The PDK used here is IHP SG13G2 with a modified .lib file: the timing, capacitance and power values were changed, while the .lef, .gds and wire RC files are unchanged. All results below are for the modified .lib, and differ from what the original PDK gives.

### src/rtl/spi_rdid_monitor.sv
// Passive SPI monitor: decodes chip-select frames, captures the opcode and the RDID response.
// Optional build macro SPI_MON_SYNC_EN adds a 2-flop synchroniser for a bus asynchronous to clk.
module spi_rdid_monitor #(
  parameter logic [7:0]  RDID_OPCODE = 8'h9F,
  parameter logic [23:0] EXPECTED_ID = 24'h202015
) (
  input  logic        clk,
  input  logic        reset,
  input  logic        SPICLK,
  input  logic        SPIMOSI,
  input  logic        SPIMISO,
  input  logic        chip_select,
  output logic [7:0]  cmd,
  output logic        cmd_valid,
  output logic [23:0] id,
  output logic        id_valid,
  output logic        id_match,
  output logic        frame_error,
  output logic [7:0]  match_count
);

  typedef enum logic [1:0] {IDLE, CMD, RESP, IGNORE} state_t;

  // Bus bundle ordering: {sclk, mosi, miso, cs_n}
  logic [3:0] bus_raw;

`ifdef SPI_MON_SYNC_EN
  logic [3:0] sync_1, sync_2;

  always_ff @(posedge clk) begin
    sync_1 <= {SPICLK, SPIMOSI, SPIMISO, chip_select};
    sync_2 <= sync_1;
  end

  assign bus_raw = sync_2;
`else
  assign bus_raw = {SPICLK, SPIMOSI, SPIMISO, chip_select};
`endif

  logic sclk_q, mosi_q, miso_q, cs_q;
  logic sclk_d, cs_d;

  // NOTE: the bus pipeline is deliberately not reset, so that cs_d reflects the real
  // chip_select level as reset releases and a frame already in progress is ignored.
  always_ff @(posedge clk) begin
    {sclk_q, mosi_q, miso_q, cs_q} <= bus_raw;
    sclk_d <= sclk_q;
    cs_d   <= cs_q;
  end

  logic        sclk_rise;
  logic [7:0]  cmd_next;
  logic [23:0] id_next;
  logic [22:0] shift;
  logic [4:0]  bit_cnt;
  state_t      state;

  assign sclk_rise = sclk_q & ~sclk_d;
  assign cmd_next  = {shift[6:0], mosi_q};
  assign id_next   = {shift, miso_q};

  // NOTE: every register here uses non-blocking assignment so all updates in one
  // clock cycle see the pre-edge values of each other.
  always_ff @(posedge clk) begin
    if (reset) begin
      state       <= IDLE;
      bit_cnt     <= '0;
      shift       <= '0;
      cmd         <= '0;
      cmd_valid   <= 1'b0;
      id          <= '0;
      id_valid    <= 1'b0;
      id_match    <= 1'b0;
      frame_error <= 1'b0;
      match_count <= '0;
    end else begin
      cmd_valid   <= 1'b0;
      id_valid    <= 1'b0;
      frame_error <= 1'b0;

      case (state)
        IDLE: begin
          // Only a genuine falling transition starts a frame; a low level seen
          // without one means we joined mid-frame.
          if (!cs_q) begin
            bit_cnt <= '0;
            state   <= cs_d ? CMD : IGNORE;
          end
        end

        CMD: begin
          if (cs_q) begin
            if (bit_cnt != 5'd0) frame_error <= 1'b1;
            state <= IDLE;
          end else if (sclk_rise) begin
            shift <= {shift[21:0], mosi_q};
            if (bit_cnt == 5'd7) begin
              cmd       <= cmd_next;
              cmd_valid <= 1'b1;
              bit_cnt   <= '0;
              state     <= (cmd_next == RDID_OPCODE) ? RESP : IGNORE;
            end else begin
              bit_cnt <= bit_cnt + 5'd1;
            end
          end
        end

        RESP: begin
          if (cs_q) begin
            frame_error <= 1'b1;
            state       <= IDLE;
          end else if (sclk_rise) begin
            shift <= id_next[22:0];
            if (bit_cnt == 5'd23) begin
              id       <= id_next;
              id_valid <= 1'b1;
              id_match <= (id_next == EXPECTED_ID);
              if (id_next == EXPECTED_ID && match_count != 8'hFF)
                match_count <= match_count + 8'd1;
              bit_cnt <= '0;
              state   <= IGNORE;
            end else begin
              bit_cnt <= bit_cnt + 5'd1;
            end
          end
        end

        IGNORE: begin
          if (cs_q) state <= IDLE;
        end

        default: state <= IDLE;
      endcase
    end
  end

endmodule

### config.mk
export PLATFORM = ihp-sg13g2
export DESIGN_NAME = spi_rdid_monitor
export DESIGN_NICKNAME = d
export VERILOG_FILES = /design/src/rtl/spi_rdid_monitor.sv
export SDC_FILE = /design/constraint.sdc
export NUM_CORES = 1
export LEC_CHECK = 0
export ABC_AREA = 1
export BUFFER_PORTS_ARGS = -buffer_cell sg13g2_buf_2
export CELL_PAD_IN_SITES_DETAIL_PLACEMENT = 0
export CELL_PAD_IN_SITES_GLOBAL_PLACEMENT = 2
export CORE_MARGIN = 20
export CORE_UTILIZATION = 37
export DETAILED_ROUTE_END_ITERATION = 10
export LIB_FILES = /design/modified/sg13g2_stdcell_typ_1p20V_25C.lib
export PLACE_DENSITY_LB_ADDON = 0.25
export SYNTH_ARGS = -nofsm -noshare
export SYNTH_HDL_FRONTEND = slang
export SYNTH_SLANG_ARGS = --single-unit
export TNS_END_PERCENT = 20
### constraint.sdc
create_clock -name clk -period 1.9 [get_ports clk]
set_input_delay 0.285 -clock clk [delete_from_list [all_inputs] [get_ports clk]]
set_output_delay 0.285 -clock clk [all_outputs]
set_load 0.02 [all_outputs]
### ihp-sg13g2_excerpts/config.mk
# Excerpt of ihp-sg13g2/config.mk
# The design's config.mk overrides what is set with ?=.
export DONT_USE_CELLS += \
sg13g2_lgcp_1 \
sg13g2_sighold \
sg13g2_slgcp_1 \
sg13g2_dfrbp_2
export IO_PLACER_V ?= Metal2
export IO_PLACER_H ?= Metal3
export CORE_MARGIN ?= 17.5
export PLACE_DENSITY ?= 0.65
export MIN_ROUTING_LAYER    ?= Metal2
export MAX_ROUTING_LAYER    ?= Metal5
### ihp-sg13g2_excerpts/tech.lef
# Excerpt of ihp-sg13g2/lef/sg13g2_tech.lef
LAYER Metal1
  TYPE ROUTING ;
  DIRECTION HORIZONTAL ;
  PITCH 0.42 ;
  WIDTH 0.16 ;
END Metal1
LAYER Metal2
  TYPE ROUTING ;
  DIRECTION VERTICAL ;
  PITCH 0.48 ;
  WIDTH 0.20 ;
END Metal2
LAYER Metal3
  TYPE ROUTING ;
  DIRECTION HORIZONTAL ;
  PITCH 0.42 ;
  WIDTH 0.20 ;
END Metal3
LAYER Metal4
  TYPE ROUTING ;
  DIRECTION VERTICAL ;
  PITCH 0.48 ;
  WIDTH 0.20 ;
END Metal4
LAYER Metal5
  TYPE ROUTING ;
  DIRECTION HORIZONTAL ;
  PITCH 0.42 ;
  WIDTH 0.20 ;
END Metal5
# Excerpt of ihp-sg13g2/lef/sg13g2_stdcell.lef
SITE CoreSite
  CLASS CORE ;
  SIZE 0.48 BY 3.78 ;
END CoreSite
### ihp-sg13g2_excerpts/setRC.tcl
# Excerpt of ihp-sg13g2/setRC.tcl
# Resistance in kohm and capacitance in pF, per um of wire. Final timing uses extracted values instead.
set_layer_rc -layer Metal2 -resistance 2.53519E-03 -capacitance 1.69121E-04
set_layer_rc -layer Metal3 -resistance 1.54329E-03 -capacitance 1.82832E-04
set_layer_rc -layer Metal4 -resistance 6.31424E-04 -capacitance 1.66454E-04
set_layer_rc -layer Metal5 -resistance 6.84051E-04 -capacitance 8.57431E-05
set_wire_rc -signal -resistance 2.07259E-03 -capacitance 1.73072E-04
set_wire_rc -clock -resistance 2.48603E-03 -capacitance 1.44812E-04
### ihp-sg13g2_excerpts/modified/cells.lib
/* modified .lib (not the original values) */
/* An excerpt, not the whole library; the values are the modified ones that the flow read. Cells:
   for some kinds of gate, the type with the most instances after synthesis. It also covers part of
   the worst setup path after synthesis. Some of that path's arcs have their delay table, with only
   the index points near the path's slews and loads. Further tables are examples, with their first
   few index points only. Other cells, attributes and tables are omitted. */
/* /design/modified/sg13g2_stdcell_typ_1p20V_25C.lib (modified) */
library (sg13g2_stdcell_typ_1p20V_25C) {
  delay_model : table_lookup;
  capacitive_load_unit (1,pf);
  leakage_power_unit : "1pW";
  time_unit : "1ns";
  voltage_unit : "1V";
  input_threshold_pct_fall : 50;
  input_threshold_pct_rise : 50;
  nom_voltage : 1.2;
  output_threshold_pct_fall : 50;
  output_threshold_pct_rise : 50;
  slew_lower_threshold_pct_fall : 20;
  slew_lower_threshold_pct_rise : 20;
  slew_upper_threshold_pct_fall : 80;
  slew_upper_threshold_pct_rise : 80;
  power_lut_template (POWER_7x7ds1) {
    variable_1 : input_transition_time;
    variable_2 : total_output_net_capacitance;
  }
  lu_table_template (TIMING_DELAY_7x7ds1) {
    variable_1 : input_net_transition;
    variable_2 : total_output_net_capacitance;
  }
  power_lut_template (passive_POWER_7x1ds1) {
    variable_1 : input_transition_time;
  }
  cell (sg13g2_a21oi_1) {
    area : 9.072;
    cell_leakage_power : 60.6728;
    pin (Y) {
      direction : "output";
      function : "!((A1*A2)+B1)";
      timing () {
        related_pin : "A1";
        timing_sense : negative_unate;
        timing_type : combinational;
        cell_rise (TIMING_DELAY_7x7ds1) {
          index_1 ("0.0186, 0.0966, 0.174");
          index_2 ("0.001, 0.0234, 0.039");
          values ( \
            "0.0591069, 0.225166, 0.338607", \
            "0.0915362, 0.266064, 0.38004", \
            "0.109288, 0.30045, 0.415876" \
          );
        }
      }
    }
    pin (A1) {
      direction : "input";
      capacitance : 0.00265225;
    }
    pin (A2) {
      direction : "input";
      capacitance : 0.00268355;
    }
    pin (B1) {
      direction : "input";
      capacitance : 0.0025329;
    }
  }
  cell (sg13g2_buf_1) {
    area : 7.2576;
    cell_leakage_power : 67.2934;
    pin (X) {
      direction : "output";
      function : "A";
      timing () {
        related_pin : "A";
        timing_sense : positive_unate;
        timing_type : combinational;
        cell_rise (TIMING_DELAY_7x7ds1) {
          index_1 ("0.0186, 0.0966, 0.174");
          index_2 ("0.001, 0.0234, 0.039");
          values ( \
            "0.0745514, 0.172973, 0.238337", \
            "0.124461, 0.223842, 0.289312", \
            "0.155682, 0.256168, 0.321515" \
          );
        }
      }
    }
    pin (A) {
      direction : "input";
      capacitance : 0.00169754;
    }
  }
  cell (sg13g2_dfrbpq_1) {
    area : 48.9888;
    cell_leakage_power : 382.887;
    pin (Q) {
      direction : "output";
      function : "IQ";
      timing () {
        related_pin : "CLK";
        timing_sense : non_unate;
        timing_type : rising_edge;
        cell_rise (TIMING_DELAY_7x7ds1) {
          index_1 ("0.0186, 0.0966");
          index_2 ("0.0234, 0.039, 0.0648");
          values ( \
            "0.330118, 0.394659, 0.501746", \
            "0.386956, 0.45167, 0.558223" \
          );
        }
      }
    }
    pin (CLK) {
      direction : "input";
      capacitance : 0.00268659;
      internal_power () {
        rise_power (passive_POWER_7x1ds1) {
          index_1 ("0.0186, 0.0966");
          values ( \
            "0.00938978, 0.00906142" \
          );
        }
      }
    }
    pin (D) {
      direction : "input";
      capacitance : 0.00137703;
    }
    pin (RESET_B) {
      direction : "input";
      capacitance : 0.00493406;
    }
    ff (IQ,IQN) {
      clear : "RESET_B'";
      clocked_on : "CLK";
      next_state : "D";
    }
  }
  cell (sg13g2_inv_1) {
    area : 5.4432;
    cell_leakage_power : 31.5016;
    pin (Y) {
      direction : "output";
      function : "!(A)";
      timing () {
        related_pin : "A";
        timing_sense : negative_unate;
        timing_type : combinational;
        cell_rise (TIMING_DELAY_7x7ds1) {
          index_1 ("0.0186, 0.0966, 0.174");
          index_2 ("0.001, 0.0234");
          values ( \
            "0.020976, 0.0865948", \
            "0.0406301, 0.129927", \
            "0.0504485, 0.164251" \
          );
        }
      }
    }
    pin (A) {
      direction : "input";
      capacitance : 0.0029248;
    }
  }
  cell (sg13g2_nand2_1) {
    area : 7.2576;
    cell_leakage_power : 49.5598;
    pin (Y) {
      direction : "output";
      function : "!(A*B)";
      timing () {
        related_pin : "A";
        timing_sense : negative_unate;
        timing_type : combinational;
        cell_rise (TIMING_DELAY_7x7ds1) {
          index_1 ("0.0186, 0.0966, 0.174");
          index_2 ("0.001, 0.0234");
          values ( \
            "0.0233995, 0.0894661", \
            "0.0450168, 0.133398", \
            "0.0558047, 0.168207" \
          );
        }
        cell_fall (TIMING_DELAY_7x7ds1) {
          index_1 ("0.0186, 0.0966, 0.174");
          index_2 ("0.001, 0.0234");
          values ( \
            "0.0310538, 0.127866", \
            "0.0545191, 0.170567", \
            "0.0677459, 0.207234" \
          );
        }
      }
      internal_power () {
        related_pin : "B";
        rise_power (POWER_7x7ds1) {
          index_1 ("0.0186, 0.0966, 0.174");
          index_2 ("0.001, 0.0234, 0.039");
          values ( \
            "0.00151534, 0.00162995, 0.00161078", \
            "0.00139683, 0.0015242, 0.00152824", \
            "0.00148721, 0.0014763, 0.00150512" \
          );
        }
      }
    }
    pin (A) {
      direction : "input";
      capacitance : 0.0024819;
    }
    pin (B) {
      direction : "input";
      capacitance : 0.00256118;
    }
  }
  cell (sg13g2_nand4_1) {
    area : 10.8864;
    pin (Y) {
      direction : "output";
      function : "!(A*B*C*D)";
      timing () {
        related_pin : "A";
        timing_sense : negative_unate;
        timing_type : combinational;
        cell_fall (TIMING_DELAY_7x7ds1) {
          index_1 ("0.0966, 0.174");
          index_2 ("0.001, 0.0234");
          values ( \
            "0.0857823, 0.277586", \
            "0.104754, 0.311827" \
          );
        }
      }
    }
    pin (A) {
      direction : "input";
      capacitance : 0.00246909;
    }
    pin (B) {
      direction : "input";
      capacitance : 0.00258889;
    }
    pin (C) {
      direction : "input";
      capacitance : 0.002605;
    }
    pin (D) {
      direction : "input";
      capacitance : 0.00257943;
    }
  }
  cell (sg13g2_nor2_1) {
    area : 7.2576;
    cell_leakage_power : 72.9727;
    pin (Y) {
      direction : "output";
      function : "!(A+B)";
      internal_power () {
        related_pin : "B";
        rise_power (POWER_7x7ds1) {
          index_1 ("0.0186, 0.0966");
          index_2 ("0.001, 0.0234");
          values ( \
            "0.00178203, 0.00211535", \
            "0.00171549, 0.00191327" \
          );
        }
      }
    }
    pin (A) {
      direction : "input";
      capacitance : 0.00218929;
    }
    pin (B) {
      direction : "input";
      capacitance : 0.00210172;
    }
  }
  cell (sg13g2_nor3_2) {
    area : 16.3296;
    pin (Y) {
      direction : "output";
      function : "!(A+B+C)";
      timing () {
        related_pin : "C";
        timing_sense : negative_unate;
        timing_type : combinational;
        cell_rise (TIMING_DELAY_7x7ds1) {
          index_1 ("0.0966, 0.174");
          index_2 ("0.001, 0.0468");
          values ( \
            "0.0848234, 0.345064", \
            "0.102225, 0.382407" \
          );
        }
      }
    }
    pin (A) {
      direction : "input";
      capacitance : 0.00414698;
    }
    pin (B) {
      direction : "input";
      capacitance : 0.0041413;
    }
    pin (C) {
      direction : "input";
      capacitance : 0.00401173;
    }
  }
  cell (sg13g2_o21ai_1) {
    area : 9.072;
    cell_leakage_power : 53.1888;
    pin (Y) {
      direction : "output";
      function : "!((A1+A2)*B1)";
      timing () {
        related_pin : "A1";
        timing_sense : negative_unate;
        timing_type : combinational;
        cell_rise (TIMING_DELAY_7x7ds1) {
          index_1 ("0.0186, 0.0966");
          index_2 ("0.001, 0.0234, 0.039");
          values ( \
            "0.0929097, 0.310842, 0.460068", \
            "0.132534, 0.355884, 0.505504" \
          );
        }
      }
    }
    pin (A1) {
      direction : "input";
      capacitance : 0.00286582;
    }
    pin (A2) {
      direction : "input";
      capacitance : 0.00283951;
    }
    pin (B1) {
      direction : "input";
      capacitance : 0.00272819;
    }
  }
  cell (sg13g2_tiehi) {
    area : 7.2576;
    cell_leakage_power : 22.6458;
    pin (L_HI) {
      direction : "output";
      function : "1";
    }
  }
  cell (sg13g2_xnor2_1) {
    area : 14.5152;
    cell_leakage_power : 112.965;
    pin (Y) {
      direction : "output";
      function : "!(A^B)";
      timing () {
        related_pin : "A";
        timing_sense : non_unate;
        timing_type : combinational;
        cell_rise (TIMING_DELAY_7x7ds1) {
          index_1 ("0.0186, 0.0966");
          index_2 ("0.001, 0.0234");
          values ( \
            "0.0571159, 0.195736", \
            "0.0860347, 0.229512" \
          );
        }
      }
    }
    pin (A) {
      direction : "input";
      capacitance : 0.00416012;
    }
    pin (B) {
      direction : "input";
      capacitance : 0.00376535;
    }
  }
}
# results with the modified .lib
======== Use of the excerpt's cells after synthesis ========
cells by type
  cell                           number  area of all instances (µm²)
  nor2_1                         157     1139.4
  dfrbpq_1                       80      3919.1
  nand2_1                        58      420.9
  inv_1                          32      174.2
  buf_1                          10      72.6
  xnor2_1                        5       72.6
  a21oi_1                        5       45.4
  o21ai_1                        5       45.4
  nand4_1                        2       21.8
  nor3_2                         1       16.3
  tiehi                          1       7.3
  types not in the excerpt (14)  103     1003.4
  total                          459     6938.3

======== Slew, load and delay along the worst setup path after synthesis ========
Ideal clock, no wire load.
start of the path
  path kind ............................... register -> register
  clock arrival at the launching flip-flop .. 0.0000 ns
arcs
  cell      arc       edges         input transition (ns)  fanout  output load (pF)  arc delay (ns)  arrival at the output (ns)
  dfrbpq_1  CLK to Q  rise to rise  0.0000                 5       0.0311            0.3485          0.3485
  nand3_1   B to Y    rise to fall  0.1997                 3       0.0097            0.1685          0.5170
  nor3_2    C to Y    fall to rise  0.1347                 3       0.0089            0.1398          0.6568
  nand4_1   A to Y    rise to fall  0.1313                 6       0.0194            0.2575          0.9143
  nand2_2   B to Y    fall to rise  0.2628                 5       0.0138            0.1098          1.0242
  nand2_1   A to Y    rise to fall  0.0851                 1       0.0024            0.0584          1.0825
  nand2_1   A to Y    fall to rise  0.0511                 1       0.0025            0.0375          1.1200
  nand2_1   A to Y    rise to fall  0.0336                 1       0.0029            0.0440          1.1640
  inv_1     A to Y    fall to rise  0.0495                 1       0.0014            0.0300          1.1940
at the end point
  arrival ................................. 1.1940 ns
  required time ........................... 1.7272 ns
  slack ................................... 0.5332 ns

# results with the modified .lib
==> metrics.md <==
| Metric | Value |
|---|---|
| Status | complete, but fails checks |
| Failing checks | max-fanout violations |
| DRC | 0 |
| Dpl hpwl | 9.49 mm |
| CTS tree | built |
| Most frequent cells in the layout | 157 x nor2_1, 80 x dfrbpq_1, 80 x tiehi, 58 x nand2_1, 58 x nor3_1 |
| Vias in the first global route | 3319 |
| Fillcell total | 1132 |
| Slowest stage delay, CP | 0.32 ns |
| Antenna cells | 0 |
| Vias | 3076 |
| Final core utilization | 46.9% |
| Total power | 3110 uW |
| Die W | 177 um |
| CP endpoint kind | flop |
| Path category of the worst min-delay check | input pin to flop |
| Sequential element share of the synthesized area | 56.5% |
| Final Max Slew Viols | 0 |
| Final period utilization | 86.4% |
| Via density per instance | 4.95 |
| Max Root-Sink Buffers | 2 |
| PD cells | 367 mW/mm^2 |
| Leakage power | 0.275 uW |
| Final Cell Area | 0.00847 mm^2 |
| VDD IR max | 2.88 mV |
| Period minus WS final | 1.64 ns |
| Pins over their fanout limit | 1 |
| Yosys cell types | 25 |
| Die Span Y | 177 um |
| Initial Util | 38.5% |
| Gr usage total | 5.68% |
| Fin Setup TNS | 0 ns |
| Post-Syn Area | 0.00694 mm^2 |
| Tapcells | 0 |
| Die area | 0.0313 mm^2 |
| Num rows | 35 |
| Worst-Skew Late Latency | 0.48 ns |
| Footprint of the multi-input gates | 0.00263 mm^2 |
| Worst path slowest cell | dfrbpq_1 |
| Worst Tran Pin Value | 0.366 ns |
| DRT iter0 DRCs | 117 |
| Worst EP required | 2.19 ns |
| Worst-path clk slew | 0.05 ns |
| Core ar. | 0.0180 mm^2 |
| WL/cell | 20.1 um |
| Worst relative slew slack | 85.4% |
| Arr. time, crit path | 1.93 ns |
| GP Congestion | 0.502 |
| Avg Inst Size Synth | 15.1 um^2 |
| CTS Root Buffer Type | buf_4 |
| RSZ-0062 raised after global routing | no |
| Share of layout cells above drive strength 1 | 13.7% |
| Cells along the critical path | nand2_2 > nor2_2 > inv_1 > nor2_2 > nand3_1 > buf_2 > buf_2 > buf_1 > nor2_1 > nor3_1 |
| Total length of routed wires | 12.5 mm |
| Most common cell after layout, fill and taps aside | nor2_1 |
| Yosys reg bits | 80 |
| First-pass GRT wire length | 20.3 mm |
| Area grow syn2layout | 22.0% |
| Metal4 Wirelength | 43 um |
| Cts repair resizes | 0 |
| Metal3 WL post-DR | 5.82 mm |
| Warnings from Yosys | 1 |
| Clk sinks | 80 |
| Nets@finish | 629 |
| Final setup vio count | 0 |
| Grt ovf | 0 |
| Post-Syn Instances | 459 |
| Initial antenna violation count | 0 |
| Max Freq | 609 MHz |
| H-tree depth | 4 |
| DP Area | 0.00798 mm^2 |
| Fin. Hold Viols | 0 |
| Wl on Metal2 | 6.61 mm |
| Largest net degree at the start of global routing | 17 |
| Io pins | 50 |
| Startpoint types | flop |
| Layout Skew | 0.00558 ns |
| Total CTS buffers | 17 |
| TritonRoute pass-1 iters | 4 |
| Setup CP Type | flop to flop |
| Crit Path Max Fanout | 8 |
| CP Buf/Inv Count | 4 |
| Worst path top cell family by delay | buffers and inverters |
| Register area | 0.00392 mm^2 |
| I/O Buffers | 49 |
| Routed Antenna Nets | 0 |
| MaxCap Viol Count | 0 |
report_power, final:
part           total (uW)  switching [uW]  internal [uW]
Sequential           2030            38.5           1990
Combinational         221             150           70.7
Clock                 860             392            467
Total                3110             581           2530
synth_stat cells:
| master | n | area, um^2 |
|---|---|---|
| nand2_1 | 58 | 421 |
| nand2_2 | 3 | 32.7 |
| inv_2 | 3 | 21.8 |
| nand2b_2 | 1 | 14.5 |
| nor2_1 | 157 | 1140 |
| nor4_1 | 2 | 21.8 |
| nand2b_1 | 3 | 27.2 |
| tiehi | 1 | 7.26 |
| nor2b_1 | 3 | 27.2 |
| a21oi_1 | 5 | 45.4 |
| buf_2 | 4 | 36.3 |
| nor2_2 | 7 | 76.2 |
| nand4_1 | 2 | 21.8 |
| xnor2_1 | 5 | 72.6 |
| buf_1 | 10 | 72.6 |
| xor2_1 | 2 | 29.0 |
| nand3_1 | 13 | 118 |
| buf_4 | 1 | 14.5 |
| nor3_2 | 1 | 16.3 |
| nor3_1 | 58 | 526 |
| inv_4 | 1 | 10.9 |
| inv_1 | 32 | 174 |
| o21ai_1 | 5 | 45.4 |
| buf_8 | 2 | 47.2 |
| dfrbpq_1 | 80 | 3920 |
registers in the layout, summed over array words and instances (netlist names), 2 cells and up:
register     cells
shift           23
state            2
id              24
cmd              8
bit_cnt          5
match_count      8
metrics by stage:
stage / instances / setup WS, ns / hold slack (ns)
3_5_place_dp: 596 / 0.0894 / 0.301
4_1_cts: 617 / 0.0530 / 0.0706
6_report: 621 / 0.258 / 0.0897
2_1_floorplan: 538 / 0.533 / 0.286
5_1_grt: 621 / 0.0502 / 0.0720
3_3_place_gp: 596 / 0.144 / 0.295
layout make-up:
class | instances | area share [%]
multi-input cells | 325 | 31.1
flip-flops and latches | 80 | 46.3
tie cells | 80 | 6.86
inverters | 36 | 2.44
repair buffers | 83 | 8.66
clock buffers | 17 | 4.63
routing by layer:
layer | global-route usage, % | up-vias | part of all wire (%)
Metal1 | - | 1747 | -
Metal2 | 14.0 | 1315 | 53
Metal3 | 9.24 | 14 | 47
Metal4 | 0 | 0 | 0.34
Metal5 | 0 | - | 0
worst register-to-register path, stage by stage, from the launching register on:
cell and delay [ns]:
dfrbpq_1 0.32, nand2_2 0.08, nor2_2 0.09, inv_1 0.06, nor2_2 0.09, nand3_1 0.10
buf_2 0.18, buf_2 0.17, buf_1 0.22, nor2_1 0.10, nor3_1 0.07
cells by family after synthesis:
kind of cell	synth area share, %
and+or+nand+nor	35.2
xor gates and xnor gates	1.46
other	0.105
AOI/OAI and AO/OA	1.31
DFF	56.5
buffers and inverters	5.44
what timing repair did:
item	4_1_cts	5_1_grt
endpoints found under the setup margin	0	26
setup buffers	0	4
endpoints found under the hold margin	4	0
hold buffers	4	0
worst paths after layout:
kind	start	endpoint	slack, ns	cells after the start
max	bit_cnt[1]	id[11]	0.26	10
min	reset	bit_cnt[1]	0.09	2
max reg2reg	bit_cnt[1]	id[11]	0.26	10
min reg2reg	sclk_q	sclk_d	0.32	0
No activity file was read; power rests on OpenSTA's default activity.
